[config.mk]
export PLATFORM = ihp-sg13g2
export DESIGN_NAME = entity_line_renderer_flat
export DESIGN_NICKNAME = d
export VERILOG_FILES = /design/src/rtl/entity_line_renderer_if.sv /design/src/rtl/entity_line_renderer.sv /design/src/flat_wrapper.sv
export SDC_FILE = /design/constraint.sdc
export NUM_CORES = 1
export LEC_CHECK = 0
export BUFFER_PORTS_ARGS = -buffer_cell sg13g2_buf_2
export CAP_MARGIN = 20
export CORE_MARGIN = 20
export CORE_UTILIZATION = 55
export CTS_CLUSTER_SIZE = 6
export DETAILED_ROUTE_END_ITERATION = 8
export GPL_TIMING_DRIVEN = 1
export HOLD_SLACK_MARGIN = 0.12
export PLACE_DENSITY_LB_ADDON = 0.12
export SLEW_MARGIN = 40
export SYNTH_ARGS = -nofsm -noshare
export SYNTH_HDL_FRONTEND = slang
export SYNTH_SLANG_ARGS = --single-unit
[constraint.sdc]
create_clock -name i_clk -period 2.06 [get_ports i_clk]
set_input_delay 0.412 -clock i_clk [delete_from_list [all_inputs] [get_ports i_clk]]
set_output_delay 0.412 -clock i_clk [all_outputs]
set_load 0.02 [all_outputs]
[src/rtl/entity_line_renderer_if.sv]
// Bundles the request, entity RAM read port and line-buffer write port of the line renderer.
// The renderer (slave) responds to requests from the controller (master) and reads entity records.
// Contains no logic; each signal is driven by exactly one side.
interface entity_line_renderer_if;
    logic        line_start;
    logic [8:0]  line_y;
    logic [7:0]  entities_number;
    logic [7:0]  address_read_ent;
    logic [20:0] data_read_ent;
    logic [8:0]  lb_address;
    logic [2:0]  lb_data;
    logic        lb_wren;
    logic        busy;
    logic        line_done;

    modport slave (
        input  line_start, line_y, entities_number, data_read_ent,
        output address_read_ent, lb_address, lb_data, lb_wren, busy, line_done
    );

    modport master (
        output line_start, line_y, entities_number, data_read_ent,
        input  address_read_ent, lb_address, lb_data, lb_wren, busy, line_done
    );
endinterface

[src/rtl/entity_line_renderer.sv]
// Renders one 480-pixel line from a list of 48x48 entity records into a line buffer (ENT_CLEAR_EN adds a clear pass).
// Latency line_start->line_done: 2 + (480 if cleared) + 3 per record + 48 per record hit.
// No backpressure: line_start is ignored while busy; RAM data is expected exactly one cycle after the address.
module entity_line_renderer (
    input  logic                        i_clk,
    input  logic                        i_reset,
    entity_line_renderer_if.slave       bus
);

    typedef enum logic [2:0] {
        S_IDLE,
        S_CLEAR,
        S_FETCH,
        S_WAIT,
        S_CHECK,
        S_PAINT,
        S_DONE
    } state_t;

    state_t      r_state;
    logic [8:0]  r_line_y;
    logic [7:0]  r_ent_num;
    logic [7:0]  r_index;
    logic [9:0]  r_col;        // paint column, also the sweep column of the clear pass
    logic [5:0]  r_k;          // pixel count within one 48-wide paint
    logic [2:0]  r_type;

    logic [7:0]  r_address_read_ent;
    logic [8:0]  r_lb_address;
    logic [2:0]  r_lb_data;
    logic        r_lb_wren;
    logic        r_busy;
    logic        r_line_done;

    logic [2:0]  w_type;
    logic [9:0]  w_row;
    logic [9:0]  w_row_end;
    logic [9:0]  w_colpos;
    logic [9:0]  w_y10;
    logic        w_hit;
    logic        w_last;

    // Record decode and hit test, all in 10 bits so row_pos+48 never wraps.
    always_comb begin
        w_type    = bus.data_read_ent[20:18];
        w_row     = {1'b0, bus.data_read_ent[17:9]};
        w_colpos  = {1'b0, bus.data_read_ent[8:0]};
        w_y10     = {1'b0, r_line_y};
        w_row_end = w_row + 10'd48;
        w_hit     = (w_type != 3'b110) && (w_type != 3'b111) &&
                    (w_y10 >= w_row) && (w_y10 < w_row_end);
        w_last    = ({1'b0, r_index} + 9'd1) == {1'b0, r_ent_num};
    end

    // Control FSM; every output is a register set from the state being left, so outputs trail the state by one cycle.
    always_ff @(posedge i_clk) begin
        if (i_reset) begin
            r_state            <= S_IDLE;
            r_line_y           <= '0;
            r_ent_num          <= '0;
            r_index            <= '0;
            r_col              <= '0;
            r_k                <= '0;
            r_type             <= '0;
            r_address_read_ent <= '0;
            r_lb_address       <= '0;
            r_lb_data          <= '0;
            r_lb_wren          <= 1'b0;
            r_busy             <= 1'b0;
            r_line_done        <= 1'b0;
        end else begin
            r_lb_wren   <= 1'b0;
            r_line_done <= 1'b0;
            case (r_state)
                S_IDLE: begin
                    if (bus.line_start) begin
                        r_line_y  <= bus.line_y;
                        r_ent_num <= bus.entities_number;
                        r_index   <= '0;
                        r_col     <= '0;
                        r_busy    <= 1'b1;
`ifdef ENT_CLEAR_EN
                        r_state   <= S_CLEAR;
`else
                        r_state   <= (bus.entities_number == 8'd0) ? S_DONE : S_FETCH;
`endif
                    end
                end
`ifdef ENT_CLEAR_EN
                S_CLEAR: begin
                    r_lb_wren    <= 1'b1;
                    r_lb_address <= r_col[8:0];
                    r_lb_data    <= 3'd0;
                    if (r_col == 10'd479) begin
                        r_col   <= '0;
                        r_state <= (r_ent_num == 8'd0) ? S_DONE : S_FETCH;
                    end else begin
                        r_col   <= r_col + 10'd1;
                    end
                end
`endif
                S_FETCH: begin
                    r_address_read_ent <= r_index;
                    r_state            <= S_WAIT;
                end
                S_WAIT: begin
                    r_state <= S_CHECK;
                end
                S_CHECK: begin
                    if (w_hit) begin
                        r_col   <= w_colpos;
                        r_type  <= w_type;
                        r_k     <= '0;
                        r_state <= S_PAINT;
                    end else if (w_last) begin
                        r_state <= S_DONE;
                    end else begin
                        r_index <= r_index + 8'd1;
                        r_state <= S_FETCH;
                    end
                end
                S_PAINT: begin
                    // Columns past the right edge still take a cycle but write nothing.
                    r_lb_wren    <= (r_col < 10'd480);
                    r_lb_address <= r_col[8:0];
                    r_lb_data    <= r_type;
                    r_col        <= r_col + 10'd1;
                    r_k          <= r_k + 6'd1;
                    if (r_k == 6'd47) begin
                        if (w_last) begin
                            r_state <= S_DONE;
                        end else begin
                            r_index <= r_index + 8'd1;
                            r_state <= S_FETCH;
                        end
                    end
                end
                S_DONE: begin
                    r_line_done <= 1'b1;
                    r_busy      <= 1'b0;
                    r_index     <= '0;
                    r_state     <= S_IDLE;
                end
                default: begin
                    r_state <= S_IDLE;
                end
            endcase
        end
    end

    assign bus.address_read_ent = r_address_read_ent;
    assign bus.lb_address       = r_lb_address;
    assign bus.lb_data          = r_lb_data;
    assign bus.lb_wren          = r_lb_wren;
    assign bus.busy             = r_busy;
    assign bus.line_done        = r_line_done;

endmodule

[src/flat_wrapper.sv]
// flat-port wrapper written by rule: the top's interface ports become plain ports
module entity_line_renderer_flat 
  (i_clk, i_reset, bus_line_start, bus_line_y, bus_entities_number, bus_data_read_ent, bus_address_read_ent, bus_lb_address, bus_lb_data, bus_lb_wren, bus_busy, bus_line_done);
  entity_line_renderer_if bus_i ();
  input  logic i_clk;
  input  logic i_reset;
  input wire logic [$bits(bus_i.line_start)-1:0] bus_line_start;
  input wire logic [$bits(bus_i.line_y)-1:0] bus_line_y;
  input wire logic [$bits(bus_i.entities_number)-1:0] bus_entities_number;
  input wire logic [$bits(bus_i.data_read_ent)-1:0] bus_data_read_ent;
  output wire logic [$bits(bus_i.address_read_ent)-1:0] bus_address_read_ent;
  output wire logic [$bits(bus_i.lb_address)-1:0] bus_lb_address;
  output wire logic [$bits(bus_i.lb_data)-1:0] bus_lb_data;
  output wire logic [$bits(bus_i.lb_wren)-1:0] bus_lb_wren;
  output wire logic [$bits(bus_i.busy)-1:0] bus_busy;
  output wire logic [$bits(bus_i.line_done)-1:0] bus_line_done;
  assign bus_i.line_start = bus_line_start;
  assign bus_i.line_y = bus_line_y;
  assign bus_i.entities_number = bus_entities_number;
  assign bus_i.data_read_ent = bus_data_read_ent;
  assign bus_address_read_ent = bus_i.address_read_ent;
  assign bus_lb_address = bus_i.lb_address;
  assign bus_lb_data = bus_i.lb_data;
  assign bus_lb_wren = bus_i.lb_wren;
  assign bus_busy = bus_i.busy;
  assign bus_line_done = bus_i.line_done;
  entity_line_renderer u_core (.i_clk(i_clk), .i_reset(i_reset), .bus(bus_i));
endmodule
==> results of run 1 <==
==> where the power goes <==
part	switching, mW	internal [mW]
sequential	0.0524	1.94
combinational	0.304	0.177
clock	0.393	0.599
total	0.749	2.71
==> cell families after synthesis <==
family                    Yosys count  synth area share
muxes                               5            0.0121
buffers and inverters              60            0.0698
and+or+nand+nor                   244             0.279
other                               1          0.000966
AOI/OAI and AO/OA                 119             0.158
xor gates and xnor gates           12            0.0232
DFF                                70             0.457
==> sequential cells by signal, summed over array words and instances, names as in the netlist <==
signal and count:
u_core.bus.lb_address 9, u_core.r_state 3, u_core.bus.lb_data 3, u_core.r_ent_num 8, u_core.bus.lb_wren 1, u_core.bus.busy 1
u_core.r_col 10, u_core.r_index 8, u_core.r_line_y 9, u_core.r_type 3, u_core.bus.line_done 1, u_core.bus.address_read_ent 8
u_core.r_k 6
==> area by class of cell <==
| cell class | instances | area, µm² | share of cell area |
|---|---|---|---|
| inverters | 19 | 103 | 0.0116 |
| multi-input cells | 380 | 3550 | 0.399 |
| flip-flops and latches | 70 | 3430 | 0.385 |
| repair buffers | 101 | 865 | 0.0972 |
| clock buffers | 17 | 392 | 0.0440 |
| clock inverters | 10 | 54.4 | 0.00611 |
| tie cells | 70 | 508 | 0.0571 |
==> cells in the mapped netlist, types with 3 or more instances <==
library cell / count
a21o_1: 7
nand3b_1: 5
nor2b_1: 10
buf_1: 31
nand2b_1: 14
buf_8: 4
nand4_1: 7
nor4_1: 8
or4_1: 3
or2_1: 8
and2_1: 11
xnor2_1: 8
buf_2: 3
o21ai_1: 22
and3_1: 4
nor2_1: 24
mux2_1: 5
inv_1: 19
a21oi_1: 72
a221oi_1: 13
nand2_1: 108
dfrbpq_1: 70
nand3_1: 16
a22oi_1: 4
xor2_1: 4
nor3_1: 16
and4_1: 4
==> critical path, cell delays in order, from the launching register on <==
cell and delay (ps):
dfrbpq_1 250, nand4_1 240, nor2_2 150, nand3_1 210, xnor2_1 140, mux2_1 130, a221oi_1 140, buf_1 210
and2_2 190, a21o_1 120
==> metrics by stage <==
stage               std cells  hold slack (ps)
floorplan                 580              253
global placement          640              268
detailed placement        640              274
CTS                       667              234
global route              667              231
finish                    667              250
==> routing by layer <==
metal	vias up	part of all wire	wire length (µm)	global-route usage
Metal4	0	0.035	520	0
Metal1	2040	-	-	-
Metal2	1692	0.54	7920	0.221
Metal5	-	0	0	0
Metal3	89	0.42	6210	0.126
==> final timing paths <==
kind | start | end | slack (ps) | cells after the start
hold / removal | i_reset | u_core.bus.address_read_ent[6]$_SDFFE_PP0P_ | 250 | 2
setup reg to reg | u_core.r_index[1]$_SDFFE_PP0P_ | u_core.r_index[6]$_SDFFE_PP0P_ | 150 | 9
hold reg to reg | u_core.r_col[9]$_SDFFE_PP0P_ | u_core.bus.lb_wren$_SDFF_PP0_ | 280 | 1
setup / recovery | u_core.r_index[1]$_SDFFE_PP0P_ | u_core.r_index[6]$_SDFFE_PP0P_ | 150 | 9
==> placed cells by master, fill, tap and decap left out, types with 5 or more instances in the layout <==
cell	instances
inv_1	29
buf_8	17
nor2b_1	10
mux2_1	5
tiehi	70
buf_1	36
a21o_1	7
a221oi_1	13
nor2_1	24
dfrbpq_1	70
nand3b_1	5
nor3_1	16
nand3_1	16
and2_1	11
o21ai_1	22
a21oi_1	72
nand2b_1	14
nand2_1	108
or2_1	8
xnor2_1	8
buf_2	64
nand4_1	7
nor4_1	8
==> qor.csv, run 1 <==
metric,value,unit
run status,finished with violations,
failing checks,fanout limit,
Syn. warnings,1,
final setup fails,0,
Max VDD drop,0.00409,V
CTS Buf Count,17,
CTS tree,built,
vias in the first global route,3838,
DR pass1 iterations,4,
core area,13200,µm²
Seq cells post-synth,70,
die area,24600,µm²
Die W,157,µm
Mapped Area,7510,µm²
Yosys cell types,35,
Nets,700,
startpoint types,register,
clock sinks,70,
final worst path period need,1910,ps
CTS Buffer Depth,2,
fin worst setup slack,150,ps
HPWL after detailed placement,11.5,mm
max_slew headroom,0.905,
cell area power density,389,nW/µm²
pins over their slew limit,0,
I/O Pins,64,
DRT Wirelength,14.7,mm
initial antenna violation count,0,
"Reg clk slew, reported paths",30,ps
Total GRT Usage,0.0838,
"Worst Path Class, Setup",register to register,
die height,157,µm
Critical Path RT,2270,ps
wire per inst,22.0,µm
crit end category,register,
Vias per Instance,5.73,
Synth area leaders,"dfrbpq_1 (46%), nand2_1 (10%), a21oi_1 (8.7%)",
filler cell count,678,
Synth Area per Inst,14.7,µm²
final global-route overflow total,0,
Leak,310,nW
pin count of the biggest net entering global routing,17,
Routed Antenna Nets,0,
max_cap viols,0,
row cnt,30,
pre-CTS setup slack,6.88,ps
global-route wire length before repair,23.5,mm
n_taps,0,
cell area after layout,8900,µm²
Hold Crit Class,input port to register,
Setup TNS Final,0,ps
Syn Inst Count,511,
Iter 0 DRT Violations,213,
Skew-Pair Late Insertion Delay,330,ps
Final Total Pwr,3.46,mW
"area leader, netlist",dfrbpq_1,
Slew @ Worst Pin,239,ps
PortBufs,63,
Hold Fails Final Rpt,0,
antenna cell count,0,
Worst Skew,10.7,ps
share of cells above drive strength 1,0.130,
# hold bufs at CTS,0,
post-route clock period utilization,0.927,
CTS H-tree depth,4,
setup bufs post-CTS,0,
Util after Layout,0.673,
clk root buf,buf_4,
WP data arrival,2120,ps
max-fanout violation count,1,
initial core utilization,0.568,
DP Area,8460,µm²
Post-CTS Resized,0,
Max Fclk,0.524,GHz
drt drc,0,
routability cong.,0.506,
top cell type's share of synthesized area,0.457,
CP max FO,8,
Area Overhead vs Synth,18.5,%
Post-synth top flop,dfrbpq_1,
RSZ-0062 raised after global routing,no,
vias post-DR,3821,
sequential area share after synthesis,0.457,
Note: power is estimated with default switching activity, not from simulation.
==> run 2, diff against run 1 <==
CORE_ASPECT_RATIO = 0.9   (was unset)
clock period = 1.9 ns   (was 2.06 ns; I/O delays follow)
==> run 2 against run 1 <==
The flow still finishes with violations (fanout limit). Largest power group unchanged. Setup slack worse by 22 ps. Maximum frequency grew 7.8%. Critical path depth is 1 higher. Sequential power rose by 8%. Combinational power up 10%. Non-clock buffer count is 7 higher.
==> qor.csv, run 2 (synthesis gave the netlist of run 1 again) <==
metric,value,unit,change
run status,finished with violations,,
failing checks,fanout limit,,
pins over their slew limit,0,,unchanged
Util after Layout,0.692,,+0.0189
CTS H-tree depth,4,,unchanged
vias in the first global route,3900,,+1.6%
"leading cell type in the layout, fill and taps excluded",nand2_1,,
n_taps,0,,unchanged
Routed Antenna Nets,0,,unchanged
final setup fails,0,,unchanged
clock sinks,70,,unchanged
vias post-DR,3872,,+1.3%
Hold Fails Final Rpt,0,,unchanged
Setup TNS Final,0,ps,unchanged
Area Overhead vs Synth,19.8,%,
final worst path period need,1770,ps,-138 ps
DR pass1 iterations,4,,unchanged
fin worst setup slack,127,ps,-22.5 ps
CTS tree,built,,
clk root buf,buf_4,,
CTS Buffer Depth,2,,unchanged
drt drc,0,,unchanged
Worst Skew,8.90,ps,-1.84 ps
DP Area,8540,µm²,+1.0%
max reg flops,10,,unchanged
Critical Path RT,2110,ps,-160 ps
Hold Crit Class,input port to register,,
Vias per Instance,5.74,,+0.28%
final global-route overflow total,0,,unchanged
pin count of the biggest net entering global routing,17,,unchanged
Max Fclk,0.564,GHz,+7.8%
Leak,288,nW,-7.1%
die area,24600,µm²,about the same
DRT Wirelength,14.8,mm,+1.3%
max-fanout violation count,1,,unchanged
WP data arrival,1980,ps,-140 ps
antenna cell count,0,,unchanged
row cnt,28,,-6.7%
HPWL after detailed placement,11.8,mm,+2.5%
CTS Buf Count,17,,unchanged
Total GRT Usage,0.0844,,+0.000533
cell area power density,417,nW/µm²,+7.4%
RSZ-0062 raised after global routing,no,,
initial antenna violation count,0,,unchanged
Biggest register,u_core.r_col,,
Nets,707,,+1.0%
max_slew headroom,0.866,,-0.0384
global-route wire length before repair,23.6,mm,+0.31%
Die W,163,µm,+4.0%
max_cap viols,0,,unchanged
Max VDD drop,0.00674,V,+65%
crit end category,register,,
Post-CTS Resized,0,,unchanged
Skew-Pair Late Insertion Delay,340,ps,about the same
"Worst Path Class, Setup",register to register,,
initial core utilization,0.578,,+0.00967
I/O Pins,64,,unchanged
pre-CTS setup slack,-94.2,ps,-101 ps
most frequent cells in the layout,"nand2_1 (108), a21oi_1 (72), dfrbpq_1 (70), tiehi (70), buf_2 (68)",,
routability cong.,0.484,,-4.5%
Slew @ Worst Pin,335,ps,+96.3 ps
wire per inst,22.0,µm,+0.28%
cell area after layout,9000,µm²,+1.1%
share of cells above drive strength 1,0.136,,+0.00606
Iter 0 DRT Violations,253,,+19%
die height,151,µm,-3.8%
"Reg clk slew, reported paths",30,ps,about the same
PortBufs,63,,unchanged
post-route clock period utilization,0.933,,+0.00570
CP max FO,8,,unchanged
core area,13000,µm²,-1.7%
startpoint types,register,,
[run 2: cell types whose count changed in the layout (fill, tap and decap cells not counted), sizes merged]
cell  previous run  this run
buf            118       125
[run 2: repair_timing]
| item | 4_1_cts | 5_1_grt |
|---|---|---|
| setup endpoints to repair | 0 | 8 |
| hold buffers | 0 | 0 |
| setup buffers | 0 | 1 |
[run 2: critical path, stage by stage, from the launching register on]
cell and delay, ps:
dfrbpq_1 250, nand4_1 120, buf_2 120, nor2_2 90, nand3_1 180, xnor2_1 130
mux2_1 130, a221oi_1 180, buf_2 170, mux2_1 180, a21oi_1 70
[run 2: through the flow]
step	hold WS (ps)	power, mW	instances
after floorplan	253	2.54	580
after global placement	271	2.68	646
after detailed placement	272	2.70	646
after CTS	200	3.77	673
after global routing	195	3.91	674
final	216	3.76	674
[run 2: final cells by class]
| type | instances | area, µm² |
|---|---|---|
| Clock buffer | 17 | 392 |
| Tie cell | 70 | 508 |
| Timing Repair Buffer | 108 | 962 |
| Inverter | 19 | 103 |
| Clock inverter | 10 | 54.4 |
| Fill cell | 666 | 4010 |
| Multi-Input combinational cell | 380 | 3550 |
| Sequential cell | 70 | 3430 |
[run 2: final timing paths]
kind                                                      from                         endpoint  slack [ps]  cells after the start
worst max-delay path            u_core.r_index[3]$_SDFFE_PP0P_   u_core.r_index[2]$_SDFFE_PP0P_         130                     10
worst min-delay path                             bus_line_y[1]  u_core.r_line_y[1]$_SDFFE_PP0P_         220                      3
worst max register to register  u_core.r_index[3]$_SDFFE_PP0P_   u_core.r_index[2]$_SDFFE_PP0P_         130                     10
worst min register to register    u_core.r_col[9]$_SDFFE_PP0P_    u_core.bus.lb_wren$_SDFF_PP0_         290                      1
[run 2: power breakdown]
part / switching, mW / total (mW) / internal, mW
combinational: 0.331 / 0.529 / 0.198
sequential: 0.0555 / 2.15 / 2.10
clock: 0.423 / 1.07 / 0.650
total: 0.810 / 3.76 / 2.95
[run 2: routing by layer]
layer   track usage  share of wire  wire length [µm]  vias up
Metal5            0        0.00013                 2        -
Metal4            0          0.035               514        2
Metal3        0.128           0.43              6360       93
Metal2        0.222           0.54              7970     1731
Metal1            -              -                 -     2046
==> run 3, diff against run 2 <==
CORE_UTILIZATION = 52   (was 55)
clock period = 1.6 ns   (was 1.9 ns; I/O delays follow)
==> run 3 against run 2 <==
The run ends with fanout limit, setup timing unresolved. Sequential share of layout area down 1.7 points. Setup slack lost 230 ps. First-iteration DRC count shrank 12%. Total power rose by 20%. Count of clock-buffer cells in the layout unchanged. Final cell count rose by 7.1%. Wire length up 4.7%. Non-clock buffer count is 48 higher. Clock skew decreased by 3.5 ps. Via count rose by 6.1%. Critical path type unchanged. Largest cell class unchanged.
==> qor.csv, run 3 (synthesis gave the netlist of run 1 again) <==
metric,value,unit,change
run status,finished with violations,,
failing checks,"fanout limit, setup timing",,
initial core utilization,0.543,,-0.0348
Nets,755,,+6.8%
CTS Buffer Depth,2,,unchanged
post-route clock period utilization,1.06,,+0.129
CTS H-tree depth,4,,unchanged
DP Area,8690,µm²,+1.7%
final worst path period need,1700,ps,-73.1 ps
row cnt,29,,+3.6%
max_slew headroom,0.879,,+0.0130
Max VDD drop,0.0245,V,+260%
startpoint types,register,,
fin worst setup slack,-99.4,ps,-227 ps
initial antenna violation count,0,,unchanged
Worst Skew,5.43,ps,-3.48 ps
cell area after layout,9440,µm²,+4.9%
global-route wire length before repair,24.2,mm,+2.6%
max_cap viols,0,,unchanged
Max Fclk,0.588,GHz,+4.3%
vias in the first global route,4059,,+4.1%
Skew-Pair Late Insertion Delay,330,ps,about the same
RR Endpoint,u_core.r_index[2]$_SDFFE_PP0P_,,
Hold Fails Final Rpt,0,,unchanged
Min-Delay Endpoint,u_core.r_line_y[4]$_SDFFE_PP0P_,,
# hold bufs at CTS,0,,unchanged
Vias per Instance,5.69,,-0.93%
Die W,167,µm,+2.1%
"Reg clk slew, reported paths",30,ps,about the same
CTS Buf Count,17,,unchanged
pin count of the biggest net entering global routing,17,,unchanged
Critical Path RT,1810,ps,-300 ps
final std cells w/o fill,722,,+7.1%
"Worst Path Class, Setup",register to register,,
Inst Count DP,670,,+3.7%
Util after Layout,0.682,,-0.00991
core area,13800,µm²,+6.4%
DRT Wirelength,15.5,mm,+4.7%
pins over their slew limit,0,,unchanged
CP max FO,8,,unchanged
PortBufs,63,,unchanged
R2R setup slack,-100,ps,-230 ps
routability cong.,0.520,,+7.4%
wire per inst,21.5,µm,-2.2%
HPWL after detailed placement,11.8,mm,about the same
most frequent cells in the layout,"nand2_1 (104), buf_2 (79), buf_1 (75)",,
Worst Reg-to-Reg Cells,10,,unchanged
cell area power density,477,nW/µm²,+14%
share of cells above drive strength 1,0.181,,+0.0449
antenna cell count,0,,unchanged
pre-CTS setup slack,-303,ps,-209 ps
Iter 0 DRT Violations,222,,-12%
max reg flops,10,,unchanged
Biggest register,u_core.r_col,,
vias post-DR,4109,,+6.1%
Reg-to-Reg Start,u_core.r_index[2]$_SDFFE_PP0P_,,
DR pass1 iterations,4,,unchanged
clock sinks,70,,unchanged
Hold Crit Class,input port to register,,
Slew @ Worst Pin,302,ps,-32.6 ps
n_taps,0,,unchanged
hold_ws,157,ps,-59.2 ps
die area,25700,µm²,+4.3%
Total GRT Usage,0.0810,,-0.00340
I/O Pins,64,,unchanged
Area Overhead vs Synth,25.7,%,
CTS tree,built,,
die height,154,µm,+2.1%
filler cell count,701,,+5.3%
Routed Antenna Nets,0,,unchanged
"leading cell type in the layout, fill and taps excluded",nand2_1,,
hold path cells,3,,unchanged
min-delay src,bus_line_y[4],,
clk root buf,buf_4,,
drt drc,0,,unchanged
crit end category,register,,
final setup fails,10,,+10
Leak,320,nW,+11%
RSZ-0062 raised after global routing,yes,,
max-fanout violation count,1,,unchanged
WP data arrival,1910,ps,-70 ps
final global-route overflow total,0,,unchanged
[run 3: cell types whose count changed in the layout (fill, tap and decap cells not counted), sizes merged]
cell  previous run  this run
buf            125       173
[run 3: layout make-up]
cell class	instances	area (µm²)	share of cell area
Tie cell	70	508	0.0538
Clock buffer	17	392	0.0415
Timing Repair Buffer	156	1290	0.137
Multi-Input combinational cell	380	3650	0.386
Sequential cell	70	3440	0.364
Inverter	19	107	0.0113
Clock inverter	10	54.4	0.00577
[run 3: worst max path at each step]
stage	start	endpoint	slack, ps
floorplan	bus_data_read_ent[14]	u_core.r_index[4]$_SDFFE_PP0P_	-150
global placement	bus_data_read_ent[14]	u_core.r_index[2]$_SDFFE_PP0P_	-210
detailed placement	bus_data_read_ent[14]	u_core.r_index[2]$_SDFFE_PP0P_	-300
CTS	u_core.r_index[0]$_SDFFE_PP0P_	u_core.r_index[2]$_SDFFE_PP0P_	-50
global route	u_core.r_index[2]$_SDFFE_PP0P_	u_core.r_index[2]$_SDFFE_PP0P_	-200
finish	u_core.r_index[2]$_SDFFE_PP0P_	u_core.r_index[2]$_SDFFE_PP0P_	-100
[run 3: through the flow]
step	TNS, ps	power [mW]
3_3_place_gp	-4500	3.19
5_1_grt	-3080	4.69
4_1_cts	-206	4.51
6_report	-490	4.51
3_5_place_dp	-6470	3.21
2_1_floorplan	-1410	3.02
[run 3: routing by layer]
metal	part of all wire	GRT usage	routed length (µm)	vias to the layer above
Metal5	0.0012	0	19	-
Metal4	0.034	0.00195	521	2
Metal3	0.44	0.126	6780	91
Metal2	0.53	0.205	8230	1870
Metal1	-	-	-	2146
[run 3: power breakdown]
part / switching, mW / internal, mW
sequential: 0.0645 / 2.50
combinational: 0.420 / 0.267
clock: 0.486 / 0.771
total: 0.970 / 3.53
[run 3: repair_timing]
| item | CTS | global route |
|---|---|---|
| setup buffers | 15 | 13 |
| endpoints found under the hold margin | 0 | 0 |
| pin swaps | 18 | 31 |
| endpoints found under the setup margin | 16 | 28 |
| gates resized for setup | 10 | 23 |
[run 3: worst max-delay path: stages, from the launching register on]
cell	delay (ps)
dfrbpq_2	190
nand4_1	120
buf_2	120
nor2_2	90
nand3_1	170
xnor2_1	140
mux2_1	150
a221oi_1	180
buf_2	180
mux2_1	180
a21oi_1	60
